<file path="src/rtl/if_stage_pkg.sv">
// -----------------------------------------------------------------------------
// if_stage_pkg
// Shared types and constants for the instruction-fetch stage and its consumers.
//   if_id_flow_t     : {pc, instr} record handed from fetch to decode
//   NOP_INSTR        : instruction shown on outflow while nothing valid is queued
//   DEFAULT_RESET_PC : default first fetch address after reset
// -----------------------------------------------------------------------------
package if_stage_pkg;

  localparam logic [31:0] NOP_INSTR        = 32'h0000_0013;
  localparam logic [31:0] DEFAULT_RESET_PC = 32'h0000_0000;

  typedef struct packed {
    logic [31:0] pc;
    logic [31:0] instr;
  } if_id_flow_t;

endpackage

</file>
<file path="src/rtl/if_stage_if.sv">
// -----------------------------------------------------------------------------
// if_stage_if
// Instruction-memory bus between the fetch stage (master) and memory (slave).
//   req_valid/req_ready/req_addr : fetch request channel
//   resp_valid/resp_data         : in-order response channel, no back-pressure
//
// Handshake: a request transfers on a rising clk edge where req_valid and
// req_ready are both high. req_addr is only meaningful while req_valid is high.
// Responses return in request order, at least one cycle after acceptance, and
// each is presented for exactly one cycle with resp_valid high.
// -----------------------------------------------------------------------------
interface if_stage_if;
  import if_stage_pkg::*;

  logic        req_valid;
  logic        req_ready;
  logic [31:0] req_addr;
  logic        resp_valid;
  logic [31:0] resp_data;

  modport master (
    output req_valid,
    output req_addr,
    input  req_ready,
    input  resp_valid,
    input  resp_data
  );

  modport slave (
    input  req_valid,
    input  req_addr,
    output req_ready,
    output resp_valid,
    output resp_data
  );

endinterface

</file>
<file path="src/rtl/if_stage_fetch_queue.sv">
// -----------------------------------------------------------------------------
// fetch_queue
// Generic synchronous FIFO with flush.
//   clk, reset : clock, asynchronous active-high reset
//   push       : write push_data at the tail
//   pop        : drop the head entry (caller guarantees count != 0)
//   flush      : empty the FIFO; wins over push and pop in the same cycle
//   count      : number of stored entries (0..DEPTH)
//   head       : oldest entry; undefined while count == 0
// DEPTH must be a power of two so the pointers wrap naturally.
// -----------------------------------------------------------------------------
module fetch_queue #(
  parameter int W     = 32,
  parameter int DEPTH = 2,
  localparam int AW   = $clog2(DEPTH),
  localparam int CW   = AW + 1
) (
  input  logic          clk,
  input  logic          reset,
  input  logic          push,
  input  logic [W-1:0]  push_data,
  input  logic          pop,
  input  logic          flush,
  output logic [CW-1:0] count,
  output logic [W-1:0]  head
);

  logic [W-1:0]  mem [DEPTH];
  logic [AW-1:0] rd_ptr;
  logic [AW-1:0] wr_ptr;

  always_ff @(posedge clk or posedge reset) begin
    if (reset) begin
      rd_ptr <= '0;
      wr_ptr <= '0;
      count  <= '0;
    end else if (flush) begin
      rd_ptr <= '0;
      wr_ptr <= '0;
      count  <= '0;
    end else begin
      if (push) wr_ptr <= wr_ptr + AW'(1);
      if (pop)  rd_ptr <= rd_ptr + AW'(1);
      if (push && !pop)      count <= count + CW'(1);
      else if (pop && !push) count <= count - CW'(1);
    end
  end

  // Storage needs no reset: count gates every use of head.
  always_ff @(posedge clk) begin
    if (push && !flush) mem[wr_ptr] <= push_data;
  end

  assign head = mem[rd_ptr];

endmodule

</file>
<file path="src/rtl/if_stage.sv">
// -----------------------------------------------------------------------------
// if_stage
// Instruction fetch: generates the PC, issues in-order requests on the imem
// bus, buffers returned words and presents one {pc, instr} per cycle to decode.
// A redirect from execute discards everything queued or in flight.
//
// Ports
//   clk, reset       : clock, asynchronous active-high reset
//   stall            : decode cannot accept; hold outflow
//   redirect_valid   : control-flow change from execute (beats stall/request/pop)
//   redirect_pc      : redirect target, word aligned
//   imem             : if_stage_if.master, instruction-memory request/response
//   out_valid        : outflow carries a real instruction
//   outflow          : {pc, instr}; {last pc, NOP} while nothing is queued
//   bubble_cnt       : only with IF_PERF_CNT_EN defined; counts cycles with
//                      !out_valid && !stall, wraps at 2^32
//
// Parameters: RESET_PC (first fetch address), QDEPTH (queue entries, power of
// two, >= 2).
// -----------------------------------------------------------------------------
module if_stage
  import if_stage_pkg::*;
#(
  parameter logic [31:0] RESET_PC = DEFAULT_RESET_PC,
  parameter int          QDEPTH   = 2
) (
  input  logic              clk,
  input  logic              reset,
  input  logic              stall,
  input  logic              redirect_valid,
  input  logic [31:0]       redirect_pc,
  if_stage_if.master        imem,
  output logic              out_valid,
  output if_id_flow_t       outflow
`ifdef IF_PERF_CNT_EN
  ,
  output logic [31:0]       bubble_cnt
`endif
);

  localparam int CW = $clog2(QDEPTH) + 1;
  // One spare bit: back-to-back redirects under long memory latency can stack
  // stale responses beyond QDEPTH before they drain.
  localparam int DW = CW + 1;
  localparam logic [DW-1:0] CREDIT = DW'(QDEPTH);

  logic [31:0]   pc_q;
  logic [31:0]   last_pc;
  logic [DW-1:0] drop_cnt;
  logic [CW-1:0] in_flight;
  logic [CW-1:0] q_count;
  logic [31:0]   tag_pc;
  if_id_flow_t   q_head;
  if_id_flow_t   q_push_data;
  logic          req_fire;
  logic          resp_keep;
  logic          resp_drop;
  logic          q_push;
  logic          q_pop;
  logic [DW-1:0] used;

  assign out_valid = (q_count != '0);
  assign q_pop     = out_valid && !stall && !redirect_valid;

  // Credits: a slot being popped this cycle is already free, which is what
  // sustains one instruction per cycle with a 1-cycle memory and QDEPTH = 2.
  assign used = DW'(in_flight) + DW'(q_count) - DW'(q_pop);

  // Requests pause while too many stale responses are outstanding so that
  // drop_cnt can never overflow.
  assign imem.req_valid = !reset && !redirect_valid &&
                          (used < CREDIT) && (drop_cnt <= CREDIT);
  assign imem.req_addr  = pc_q;

  assign req_fire  = imem.req_valid && imem.req_ready;
  assign resp_keep = imem.resp_valid && (drop_cnt == '0);
  assign resp_drop = imem.resp_valid && (drop_cnt != '0);
  assign q_push    = resp_keep && !redirect_valid;
  assign q_push_data = {tag_pc, imem.resp_data};

  fetch_queue #(.W($bits(if_id_flow_t)), .DEPTH(QDEPTH)) u_instr_q (
    .clk       (clk),
    .reset     (reset),
    .push      (q_push),
    .push_data (q_push_data),
    .pop       (q_pop),
    .flush     (redirect_valid),
    .count     (q_count),
    .head      (q_head)
  );

  // PC tags of accepted, not-yet-answered requests; its occupancy is the
  // in-flight count (cleared on redirect, the stale ones move to drop_cnt).
  fetch_queue #(.W(32), .DEPTH(QDEPTH)) u_tag_q (
    .clk       (clk),
    .reset     (reset),
    .push      (req_fire),
    .push_data (pc_q),
    .pop       (resp_keep),
    .flush     (redirect_valid),
    .count     (in_flight),
    .head      (tag_pc)
  );

  always_ff @(posedge clk or posedge reset) begin
    if (reset) begin
      pc_q     <= RESET_PC;
      last_pc  <= RESET_PC;
      drop_cnt <= '0;
    end else begin
      if (out_valid) last_pc <= q_head.pc;
      if (redirect_valid) begin
        pc_q     <= redirect_pc;
        // Whatever response arrives now (kept or dropped) is already counted.
        drop_cnt <= drop_cnt + DW'(in_flight) - DW'(imem.resp_valid);
      end else begin
        if (req_fire)  pc_q     <= pc_q + 32'd4;
        if (resp_drop) drop_cnt <= drop_cnt - DW'(1);
      end
    end
  end

  always_comb begin
    outflow = q_head;
    if (!out_valid) begin
      outflow.pc    = last_pc;
      outflow.instr = NOP_INSTR;
    end
  end

`ifdef IF_PERF_CNT_EN
  always_ff @(posedge clk or posedge reset) begin
    if (reset)                   bubble_cnt <= '0;
    else if (!out_valid && !stall) bubble_cnt <= bubble_cnt + 32'd1;
  end
`endif

  assert property (@(posedge clk) disable iff (reset)
                   imem.resp_valid |-> (in_flight != '0 || drop_cnt != '0))
    else $error("if_stage: imem response with no outstanding request");

endmodule

</file>
<file path="src/flat_wrapper.sv">
// flat-port wrapper written by rule: the top's interface ports become plain ports
module if_stage_flat import if_stage_pkg::*;
#(
  parameter logic [31:0] RESET_PC = DEFAULT_RESET_PC,
  parameter int          QDEPTH   = 2
)
  (clk, reset, stall, redirect_valid, redirect_pc, out_valid, outflow, imem_req_valid, imem_req_addr, imem_req_ready, imem_resp_valid, imem_resp_data);
  if_stage_if imem_i ();
  input  logic clk;
  input  logic reset;
  input  logic stall;
  input  logic redirect_valid;
  input  logic [31:0] redirect_pc;
  output logic out_valid;
  output if_id_flow_t outflow;
  output wire logic [$bits(imem_i.req_valid)-1:0] imem_req_valid;
  output wire logic [$bits(imem_i.req_addr)-1:0] imem_req_addr;
  input wire logic [$bits(imem_i.req_ready)-1:0] imem_req_ready;
  input wire logic [$bits(imem_i.resp_valid)-1:0] imem_resp_valid;
  input wire logic [$bits(imem_i.resp_data)-1:0] imem_resp_data;
  assign imem_req_valid = imem_i.req_valid;
  assign imem_req_addr = imem_i.req_addr;
  assign imem_i.req_ready = imem_req_ready;
  assign imem_i.resp_valid = imem_resp_valid;
  assign imem_i.resp_data = imem_resp_data;
  if_stage #(.RESET_PC(RESET_PC), .QDEPTH(QDEPTH)) u_core (.clk(clk), .reset(reset), .stall(stall), .redirect_valid(redirect_valid), .redirect_pc(redirect_pc), .imem(imem_i), .out_valid(out_valid), .outflow(outflow));
endmodule
</file>
<file path="config.mk">
export PLATFORM = ihp-sg13g2
export DESIGN_NAME = if_stage_flat
export DESIGN_NICKNAME = d
export VERILOG_FILES = /design/src/rtl/if_stage_pkg.sv /design/src/rtl/if_stage_if.sv /design/src/rtl/if_stage_fetch_queue.sv /design/src/rtl/if_stage.sv /design/src/flat_wrapper.sv
export SDC_FILE = /design/constraint.sdc
export NUM_CORES = 1
export LEC_CHECK = 0
export BUFFER_PORTS_ARGS = -buffer_cell sg13g2_buf_2
export CAP_MARGIN = 20
export CORE_MARGIN = 18
export CORE_UTILIZATION = 62
export CTS_BUF_LIST = sg13g2_buf_4 sg13g2_buf_8 sg13g2_buf_16
export DETAILED_ROUTE_END_ITERATION = 10
export PLACE_DENSITY_LB_ADDON = 0.3
export REMOVE_ABC_BUFFERS = 1
export SYNTH_ARGS = -nofsm -noshare
export SYNTH_HDL_FRONTEND = slang
export SYNTH_SLANG_ARGS = --single-unit
</file>
<file path="constraint.sdc">
create_clock -name clk -period 7.9 [get_ports clk]
set_clock_uncertainty 0.15 [all_clocks]
set_input_delay 0.79 -clock clk [delete_from_list [all_inputs] [get_ports clk]]
set_output_delay 0.79 -clock clk [all_outputs]
set_load 0.05 [all_outputs]
</file>
Word level (Yosys, flattened, before mapping). Memory sizes are Yosys's and may differ from the RTL's. Cells that the tools add are included.

Add/sub/neg operators: 14. Magnitude comparators: 2. Multiplexer cells: 23. Reduce and logical (&&, ||, !) cells: 32.

Operator list (count): two-way mux 32 bit (2); two-way mux 64 bit (1); adder 32 x 3 -> 32 bit, second input constant (1); logical AND 1 bit (15); two-way mux 1 bit (12); two-way mux 2 bit (6); nonzero test 2 bit (6); nonzero test 3 bit (3); logical NOT 1 bit (7); two-way mux 3 bit (2); subtractor 3 x 1 -> 3 bit (2); adder 1 bit, second input constant (4); adder 2 x 1 -> 2 bit, second input constant (2); subtractor 2 x 1 -> 2 bit, second input constant (2); adder 2 x 2 -> 3 bit (1); adder 3 x 2 -> 3 bit (1); less-or-equal comparator 3 x 2 -> 1 bit, second input constant (1); logical NOT 3 bit (1); < comparator 3 x 2 -> 1 bit, second input constant (1); subtractor 3 x 1 -> 3 bit, second input constant (1).

Register bits: 75. RAM bits: 192. Bits of input ports: 70. Logic and storage cells: 82. Memories kept: 2.

Memory list: u_core.u_instr_q.mem (words 2, width 64, rd ports 1, clocked after memory_dff 0, wr ports 1, RTL line if_stage_fetch_queue.sv:28) `logic [W-1:0] mem [DEPTH];`; u_core.u_tag_q.mem (words 2, width 32, rd ports 1, clocked after memory_dff 0, wr ports 1, RTL line if_stage_fetch_queue.sv:28).

Logic depth before layout (Yosys ltp). Gate-level depths: netlist (run 1).

Word-level depth: 13. Mapped depth: 10. Mapped depth without buffers: 6.

By module. From an unflattened synthesis (run 1), not the netlist that was laid out.

Cells, all modules: 968. Area, all modules: 23210.8 µm².

Modules (own cells, without submodules): fetch_queue (u_core.u_instr_q) (times used 1, cells each 365, area each 10868.2 µm², sequential area each 6466.5 µm²); if_stage (times used 1, cells each 410, area each 6914.0 µm², sequential area each 3282.2 µm²); fetch_queue (u_core.u_tag_q) (times used 1, cells each 193, area each 5428.6 µm², sequential area each 3331.2 µm²).

Worst setup path before layout (run 1). OpenSTA, ideal clock, no wires.

Path kind: input port to output port. Start point: in reset. End point: out imem_req_valid. Arrival time: 2.825 ns. Slack: 4.135 ns. Stages on the path: 3. Buffers on the path: 0. Cells stage by stage: inv_1 nand4_1 nor3_1.

Longest elaborated chain between the ends: 4.

Ends and longest elaborated chain: start: declaration (RTL line flat_wrapper.sv:10) `input logic reset;`; logical NOT 1 bit (RTL line if_stage.sv:71) `assign imem.req_valid = !reset && !redirect_valid &&`; logical AND 1 bit (2 in a row) (RTL line if_stage.sv:71); logical AND 1 bit (RTL line if_stage.sv:72) `(used < CREDIT) && (drop_cnt <= CREDIT);`; end: declaration (RTL line flat_wrapper.sv:16) `output wire logic [$bits(imem_i.req_valid)-1:0] imem_req_valid;`.

Every way passes these cells.

==> results.sh, run 1 <==
export IMPL_r2r_setup_slack_ns=5.26
export IMPL_hp_start="u_core.u_instr_q.mem[0][39]$_DFFE_PP_"
export IMPL_netlist_area_um2=22600
export IMPL_timing_worst_setup_path_type="reg2out"
export IMPL_drc=0
export IMPL_drv_fanout=0
export IMPL_vias=9357
export IMPL_fmax_mhz=318
export IMPL_rows=50
export IMPL_worst_path_max_fanout=8
export IMPL_holdWs_ns=0.129
export IMPL_syn_area_per_cell_um2=18.8
export IMPL_timing_final_crit_period_ns=3.15
export IMPL_nets=1681
export IMPL_critical_path_arrival_ns=2.21
export IMPL_fin_crit_sh_pct=39.8
export IMPL_cts_sinks=267
export IMPL_synth_top_cell_area_share_pct=57.9
export IMPL_core_area_um2=36000
export IMPL_n_tap_cell=0
export IMPL_cts_setup_buffers=0
export IMPL_ant_nets=0
export IMPL_setup_viol=0
export IMPL_grt_first_pass_wirelength_mm=64.6
export IMPL_grtUsageTotal_pct=10.6
export IMPL_clk_pin_slew_ns=0.03
export IMPL_yosysUniqueCellTypes=34
export IMPL_setup_tns_final_ns=0
export IMPL_synth_cells=1201
export IMPL_slew_violations=0
export IMPL_die_h_um=227
export IMPL_ys_ff_latch=267
export IMPL_cts_buffer_depth=3
export IMPL_grt_max_degree=9
export IMPL_outcome="finished, final reports clean"
export IMPL_cts_resized=0
export IMPL_drive_gt1_share_pct=13.9
export IMPL_synthTopCellsByArea="dfrbpq_1, mux2_1, nand2_1"
export IMPL_cts_root_buf="buf_8"
export IMPL_worstSkewPairLatency_ns=0.30
export IMPL_start_util_pct=62.8
export IMPL_required_ns=6.96
export IMPL_cts_tree="done"
export IMPL_peakVddDrop_mv=2.57
export IMPL_postCtsHoldBufs=0
export IMPL_worst_r2r_startpoint="u_core.drop_cnt[0]$_DFFE_PP0P_"
export IMPL_placed_area_um2=25400
export IMPL_numCtsBuffers=43
export IMPL_crit_start="u_core.u_instr_q.count[0]$_DFFE_PP0P_"
export IMPL_hold_violations=0
export IMPL_yosysWarnings=1
export IMPL_startpoint_type="flop"
export IMPL_final_area_um2=27500
export IMPL_dp_slack_ns=4.65
export IMPL_powerDensity_nw_per_um2=176
export IMPL_synthFlopType="dfrbpq_1"
export IMPL_min_path_type="reg2reg"
export IMPL_io_buffer_count=167
export IMPL_setup_slack_ns=4.75
export IMPL_die_area_um2=51500
export IMPL_worst_pin_slew_ns=0.593
export IMPL_synth_area_leader_cell="dfrbpq_1"
export IMPL_htreeDepth=3
export IMPL_seq_area_frac_synth_pct=57.9
export IMPL_via_per_inst=5.79
export IMPL_hold_depth=2
export IMPL_finalPower_uw=4830
export IMPL_whs_endpoint="u_core.u_instr_q.mem[0][39]$_DFFE_PP_"
export IMPL_fp_dieW_um=227
export IMPL_dp_hpwl_mm=32.0
export IMPL_endpoint_kind="primary output"
export IMPL_wl_per_cell_um=25.8
export IMPL_maxCapViolCount=0
export IMPL_slew_limit_headroom_pct=76.3
export IMPL_worst_r2r_cell_count=8
export IMPL_p_leak_uw=0.729
export IMPL_drt_wl_total_mm=41.6
export IMPL_antenna_found_initial=0
export IMPL_place_congestion=0.508
export IMPL_grt_pass1_vias=9495
export IMPL_drt_pre_antenna_iters=6
export IMPL_reg2reg_to="u_core.u_instr_q.mem[1][20]$_DFFE_PP_"
export IMPL_grt_overflow_total=0
export IMPL_rsz0062_at_grt="false"
export IMPL_drt_first_iter_violations=599
export IMPL_io_pins=168
export IMPL_antenna_cells=0
export IMPL_syn_to_final_growth_pct=21.7
area by class of cell:
type / instances / area (µm²)
multi-input cells: 802 / 8470
repair buffers: 283 / 2360
fillers: 1465 / 8510
inverters: 22 / 125
clock buffers: 50 / 2070
flip-flops and latches: 267 / 13100
tie cells: 192 / 1390
cells in the mapped netlist (2+ instances only):
| library cell | instances |
|---|---|
| a21o_1 | 12 |
| a21oi_1 | 107 |
| a22oi_1 | 10 |
| and2_1 | 7 |
| and3_1 | 9 |
| and4_1 | 3 |
| buf_1 | 78 |
| buf_2 | 21 |
| buf_4 | 8 |
| buf_8 | 2 |
| dfrbpq_1 | 267 |
| inv_1 | 21 |
| mux2_1 | 133 |
| nand2_1 | 173 |
| nand2b_1 | 44 |
| nand3_1 | 25 |
| nand4_1 | 17 |
| nor2_1 | 15 |
| nor2b_1 | 66 |
| nor3_1 | 10 |
| nor3_2 | 2 |
| nor4_2 | 2 |
| o21ai_1 | 136 |
| or3_1 | 2 |
| or4_1 | 2 |
| xnor2_1 | 10 |
| xor2_1 | 12 |
where the power goes:
part | internal, µW | total, µW | switching, µW
logic | 383 | 940 | 557
registers | 2490 | 2650 | 169
clock network | 834 | 1230 | 400
worst max-delay path: stages (launching register included):
cell and delay [ns]:
dfrbpq_1 0.19, nor2_1 0.37, buf_1 0.30, buf_1 0.19, buf_1 0.18, buf_1 0.15
buf_1 0.18, nand2_1 0.10, o21ai_1 0.06, buf_2 0.18
flip-flops by register name, indices dropped and copies added, names as in the netlist:
| name | count |
|---|---|
| u_core.u_instr_q.mem | 128 |
| u_core.u_tag_q.rd_ptr | 1 |
| u_core.u_instr_q.rd_ptr | 1 |
| u_core.u_tag_q.wr_ptr | 1 |
| u_core.u_tag_q.count | 2 |
| u_core.u_instr_q.wr_ptr | 1 |
| u_core.imem.req_addr | 32 |
| u_core.last_pc | 32 |
| u_core.u_instr_q.count | 2 |
| u_core.u_tag_q.mem | 64 |
| u_core.drop_cnt | 3 |
cell families after synthesis:
| logic type | count (synthesis) | share of synthesized area [%] |
|---|---|---|
| AOI/OAI and AO/OA | 266 | 11.0 |
| xor gates and xnor gates | 22 | 1.41 |
| buffers and inverters | 131 | 4.62 |
| DFF | 267 | 57.9 |
| muxes | 133 | 10.7 |
| other | 1 | 0.0321 |
| and+or+nand+nor | 381 | 14.4 |
cell usage in the layout, fill, tap and decap left out, drive strengths merged:
| cell | n |
|---|---|
| a221oi | 1 |
| inv | 22 |
| a21o | 12 |
| nor4 | 2 |
| or2 | 1 |
| mux2 | 133 |
| nor2 | 16 |
| a22oi | 10 |
| nand2 | 174 |
| or4 | 2 |
| and4 | 3 |
| buf | 333 |
| xnor2 | 10 |
| or3 | 2 |
| dfrbpq | 267 |
| nor2b | 66 |
| a21oi | 107 |
| xor2 | 12 |
| nand4 | 17 |
| nand3b | 1 |
| o21ai | 136 |
| tiehi | 192 |
| nand3 | 25 |
| and2 | 7 |
| nand2b | 44 |
| and3 | 9 |
| nor3 | 12 |
how the worst max path moves through the flow:
stage | slack, ns | to
after floorplan | 3.38 | u_core.u_instr_q.mem[1][32]$_DFFE_PP_
after global placement | 4.84 | u_core.u_instr_q.mem[1][29]$_DFFE_PP_
after detailed placement | 4.65 | u_core.u_instr_q.mem[1][30]$_DFFE_PP_
after CTS | 4.74 | outflow[59]
after global routing | 4.54 | outflow[59]
final | 4.75 | outflow[59]
routing by layer:
layer | up-vias | GRT usage (%) | routed length (µm)
Metal3 | 222 | 16.4 | 18100
Metal2 | 4216 | 26.8 | 22400
Metal1 | 4915 | - | -
Metal4 | 4 | 0.221 | 1200
Metal5 | - | 0 | 4
per-stage QoR:
step	instances	utilization, %
2_1_floorplan	1283	-
3_3_place_gp	1566	70.6
3_5_place_dp	1566	70.6
4_1_cts	1616	76.4
5_1_grt	1616	76.4
6_report	1616	76.4
(Power assumes the default switching activity.)
==> inputs of run 2 (changes only) <==
--- a/config.mk
+++ b/config.mk
@@ -5,10 +5,11 @@
 export SDC_FILE = /design/constraint.sdc
 export NUM_CORES = 1
 export LEC_CHECK = 0
+export ABC_AREA = 1
 export BUFFER_PORTS_ARGS = -buffer_cell sg13g2_buf_2
 export CAP_MARGIN = 20
 export CORE_MARGIN = 18
-export CORE_UTILIZATION = 62
+export CORE_UTILIZATION = 52
 export CTS_BUF_LIST = sg13g2_buf_4 sg13g2_buf_8 sg13g2_buf_16
 export DETAILED_ROUTE_END_ITERATION = 10
 export PLACE_DENSITY_LB_ADDON = 0.3
==> constraint.sdc (replaced) <==
create_clock -name clk -period 2.8 [get_ports clk]
set_clock_uncertainty 0.15 [all_clocks]
set_input_delay 0.28 -clock clk [delete_from_list [all_inputs] [get_ports clk]]
set_output_delay 0.28 -clock clk [all_outputs]
set_load 0.05 [all_outputs]
==> run 2 against run 1 <==
Effect of this change:
- count of clock-buffer cells in the layout is the same
- global-route usage shrank 0.96 points
- synthesized cell count grew 1.7%
- non-clock buffer count grew 33
- final cell count grew 5.1%
- routed wire length grew 2.4%
- hold slack lost 0.11 ns
- setup slack lost 4.7 ns
- critical path depth grew 7
- largest power group unchanged
- highest routed layer is now Metal4
==> results.sh, run 2 <==
export IMPL_hold_depth=3
export IMPL_antenna_found_initial=0
export IMPL_cts_sinks=267
export IMPL_timing_worst_setup_path_type="reg2reg"
export IMPL_final_util_pct=67.0
export IMPL_crit_chain="nand3_1 -> nor3_2 -> nand4_1 -> nor3_2 -> nand4_1 -> nor3_2 -> nand4_1 -> buf_2 -> nor3_2 -> nand4_1 -> buf_2 -> nor3_2 -> nand3_1 -> nand2_1 -> nand3_1 -> nand2_1"
export IMPL_drt_first_iter_violations=433
export IMPL_htreeDepth=3
export IMPL_start_util_pct=53.2
export IMPL_worst_r2r_cell_count=16
export IMPL_die_area_um2=58000
export IMPL_core_area_um2=41000
export IMPL_yosysWarnings=1
export IMPL_worst_r2r_startpoint="u_core.imem.req_addr[2]$_DFFE_PP0P_"
export IMPL_max_flop_register="u_core.u_instr_q.mem"
export IMPL_finalPower_uw=15300
export IMPL_grt_overflow_total=0
export IMPL_grt_max_degree=9
export IMPL_critical_path_depth=16
export IMPL_grt_busiest_layer="Metal2"
export IMPL_drt_pre_antenna_iters=4
export IMPL_io_buffer_count=167
export IMPL_fp_dieW_um=241
export IMPL_crit_top_cell="nor3_2"
export IMPL_grt_use_metal3_pct=15.5
export IMPL_ant_nets=0
export IMPL_grtUsageTotal_pct=9.62
export IMPL_dp_slack_ns=-0.0495
export IMPL_io_pins=168
export IMPL_crit_family="simple AND/OR/NAND/NOR gates"
export IMPL_r2r_setup_slack_ns=0.02
export IMPL_wl_per_cell_um=25.1
export IMPL_die_h_um=241
export IMPL_synth_area_leader_cell="dfrbpq_1"
export IMPL_worst_path_max_fanout=6
export IMPL_drt_wl_total_mm=42.7
export IMPL_required_ns=2.84
export IMPL_critPathMaxStageDelay_ns=0.26
export IMPL_powerDensity_nw_per_um2=559
export IMPL_synth_cells=1221
export IMPL_synthFlopType="dfrbpq_1"
export IMPL_endpoint_kind="flop"
export IMPL_startpoint_type="flop"
export IMPL_outcome="finished, final reports clean"
export IMPL_layout_commonest_cell="dfrbpq_1"
export IMPL_drv_fanout=0
export IMPL_largest_reg_flops=128
export IMPL_use_metal2_pct=23.8
export IMPL_setup_viol=0
export IMPL_ys_ff_latch=267
export IMPL_slew_limit_headroom_pct=88.7
export IMPL_worstSkewPairLatency_ns=0.31
export IMPL_nets=1764
export IMPL_holdWs_ns=0.0220
export IMPL_slew_violations=0
export IMPL_whs_endpoint="u_core.imem.req_addr[7]$_DFFE_PP0P_"
export IMPL_syn_area_per_cell_um2=17.9
export IMPL_min_path_type="in2reg"
export IMPL_syn_to_final_growth_pct=25.9
export IMPL_worst_pin_slew_ns=0.284
export IMPL_synthTopCellsByArea="dfrbpq_1, mux2_1, o21ai_1"
export IMPL_grt_use_metal4_pct=0
export IMPL_grt_pass1_vias=9940
export IMPL_place_congestion=0.535
export IMPL_final_cell_mix="dfrbpq_1, tiehi, nand2_1, buf_2, o21ai_1"
export IMPL_cts_root_buf="buf_8"
export IMPL_maxCapViolCount=0
export IMPL_numCtsBuffers=43
export IMPL_grt_first_pass_wirelength_mm=66.3
export IMPL_seq_area_frac_synth_pct=60.0
export IMPL_timing_final_crit_period_ns=2.78
export IMPL_rsz0062_at_grt="true"
export IMPL_dp_hpwl_mm=32.8
export IMPL_peakVddDrop_mv=10.8
export IMPL_largestRegisters="u_core.u_instr_q.mem (128), u_core.u_tag_q.mem (64)"
export IMPL_n_tap_cell=0
export IMPL_rows=53
export IMPL_drive_gt1_share_pct=14.2
export IMPL_antenna_cells=0
export IMPL_hold_violations=0
export IMPL_drc=0
export IMPL_critical_path_arrival_ns=2.82
export IMPL_cts_buffer_depth=3
export IMPL_setup_slack_ns=0.0235
export IMPL_via_per_inst=5.56
export IMPL_synthTopCellsByCount="dfrbpq_1, nand2_1, o21ai_1, inv_1, a21oi_1"
export IMPL_cpMaxStageDelayCell="nand4_1"
export IMPL_netlist_area_um2=21800
export IMPL_synth_most_common_cell="dfrbpq_1"
export IMPL_reg2reg_to="u_core.imem.req_addr[31]$_DFFE_PP0P_"
export IMPL_fin_crit_sh_pct=99.2
export IMPL_crit_buf_inv=2
export IMPL_vias=9445
export IMPL_clk_pin_slew_ns=0.03
export IMPL_p_leak_uw=1.01
export IMPL_synth_top_cell_area_share_pct=60.0
export IMPL_cts_tree="done"
export IMPL_setup_tns_final_ns=0
export IMPL_yosysUniqueCellTypes=24
export IMPL_hp_start="redirect_pc[7]"
export IMPL_fmax_mhz=360
[run 2: routing by layer]
layer   routed length (µm)  share of wire [%]
Metal3               19000                 45
Metal2               22900                 54
Metal5                   0                  0
Metal4                 736                1.7
[run 2: per-stage QoR]
| step | instance area, µm² | cells |
|---|---|---|
| after floorplan | 22600 | 1333 |
| after global placement | 25000 | 1622 |
| after detailed placement | 25000 | 1622 |
| after CTS | 27400 | 1690 |
| after global routing | 27500 | 1699 |
| final | 27500 | 1699 |
[run 2: layout make-up]
| class | count | area [µm²] |
|---|---|---|
| Multi-Input combinational cell | 726 | 7320 |
| Fill cell | 1991 | 13500 |
| Timing Repair Buffer | 316 | 2770 |
| Tie cell | 192 | 1390 |
| Inverter | 148 | 811 |
| Clock buffer | 50 | 2070 |
| Sequential cell | 267 | 13100 |
[run 2: report_power, final]
group,internal (µW),switching [µW],total (µW)
clock,2350,1150,3500
sequential,7110,467,7580
combinational,1380,2880,4260
total,10800,4490,15300
[run 2: worst reg2reg max path: cells and delay by family, from the launching register on]
kind,cells,stage delay (ns)
buffers and inverters,2,0.23
AND/OR/NAND/NOR,14,2.06
flip-flops,1,0.21
[run 2: worst max path at each step]
stage | to | from | slack [ns]
2_1_floorplan | u_core.u_tag_q.mem[0][0]$_DFFE_PP_ | u_core.u_instr_q.count[1]$_DFFE_PP0P_ | -3.11
3_3_place_gp | u_core.imem.req_addr[31]$_DFFE_PP0P_ | u_core.imem.req_addr[2]$_DFFE_PP0P_ | 0.11
3_5_place_dp | u_core.imem.req_addr[28]$_DFFE_PP0P_ | u_core.imem.req_addr[2]$_DFFE_PP0P_ | -0.05
4_1_cts | u_core.imem.req_addr[31]$_DFFE_PP0P_ | u_core.imem.req_addr[2]$_DFFE_PP0P_ | 0.10
5_1_grt | u_core.imem.req_addr[31]$_DFFE_PP0P_ | u_core.imem.req_addr[2]$_DFFE_PP0P_ | -0.12
6_report | u_core.imem.req_addr[31]$_DFFE_PP0P_ | u_core.imem.req_addr[2]$_DFFE_PP0P_ | 0.02
[run 2: logic make-up (layout without fill, tap and decap cells)]
kind of cell / after synthesis / count (layout) / synth area share [%]
other: 1 / 192 / 0.0333
buffers and inverters: 227 / 514 / 6.44
AND/OR/NAND/NOR: 286 / 286 / 10.1
flip-flops: 267 / 267 / 60.0
XOR/XNOR: 22 / 22 / 1.46
multiplexers: 97 / 97 / 8.07
AO/OA/AOI/OAI: 321 / 321 / 13.9
[run 2: repair_timing]
item / CTS / global route
gates resized for setup: 0 / 6
pin swaps: 1 / 10
endpoints found under the setup margin: 4 / 69
endpoints found under the hold margin: 23 / 1
hold buffers: 16 / 1
setup buffers: 2 / 8
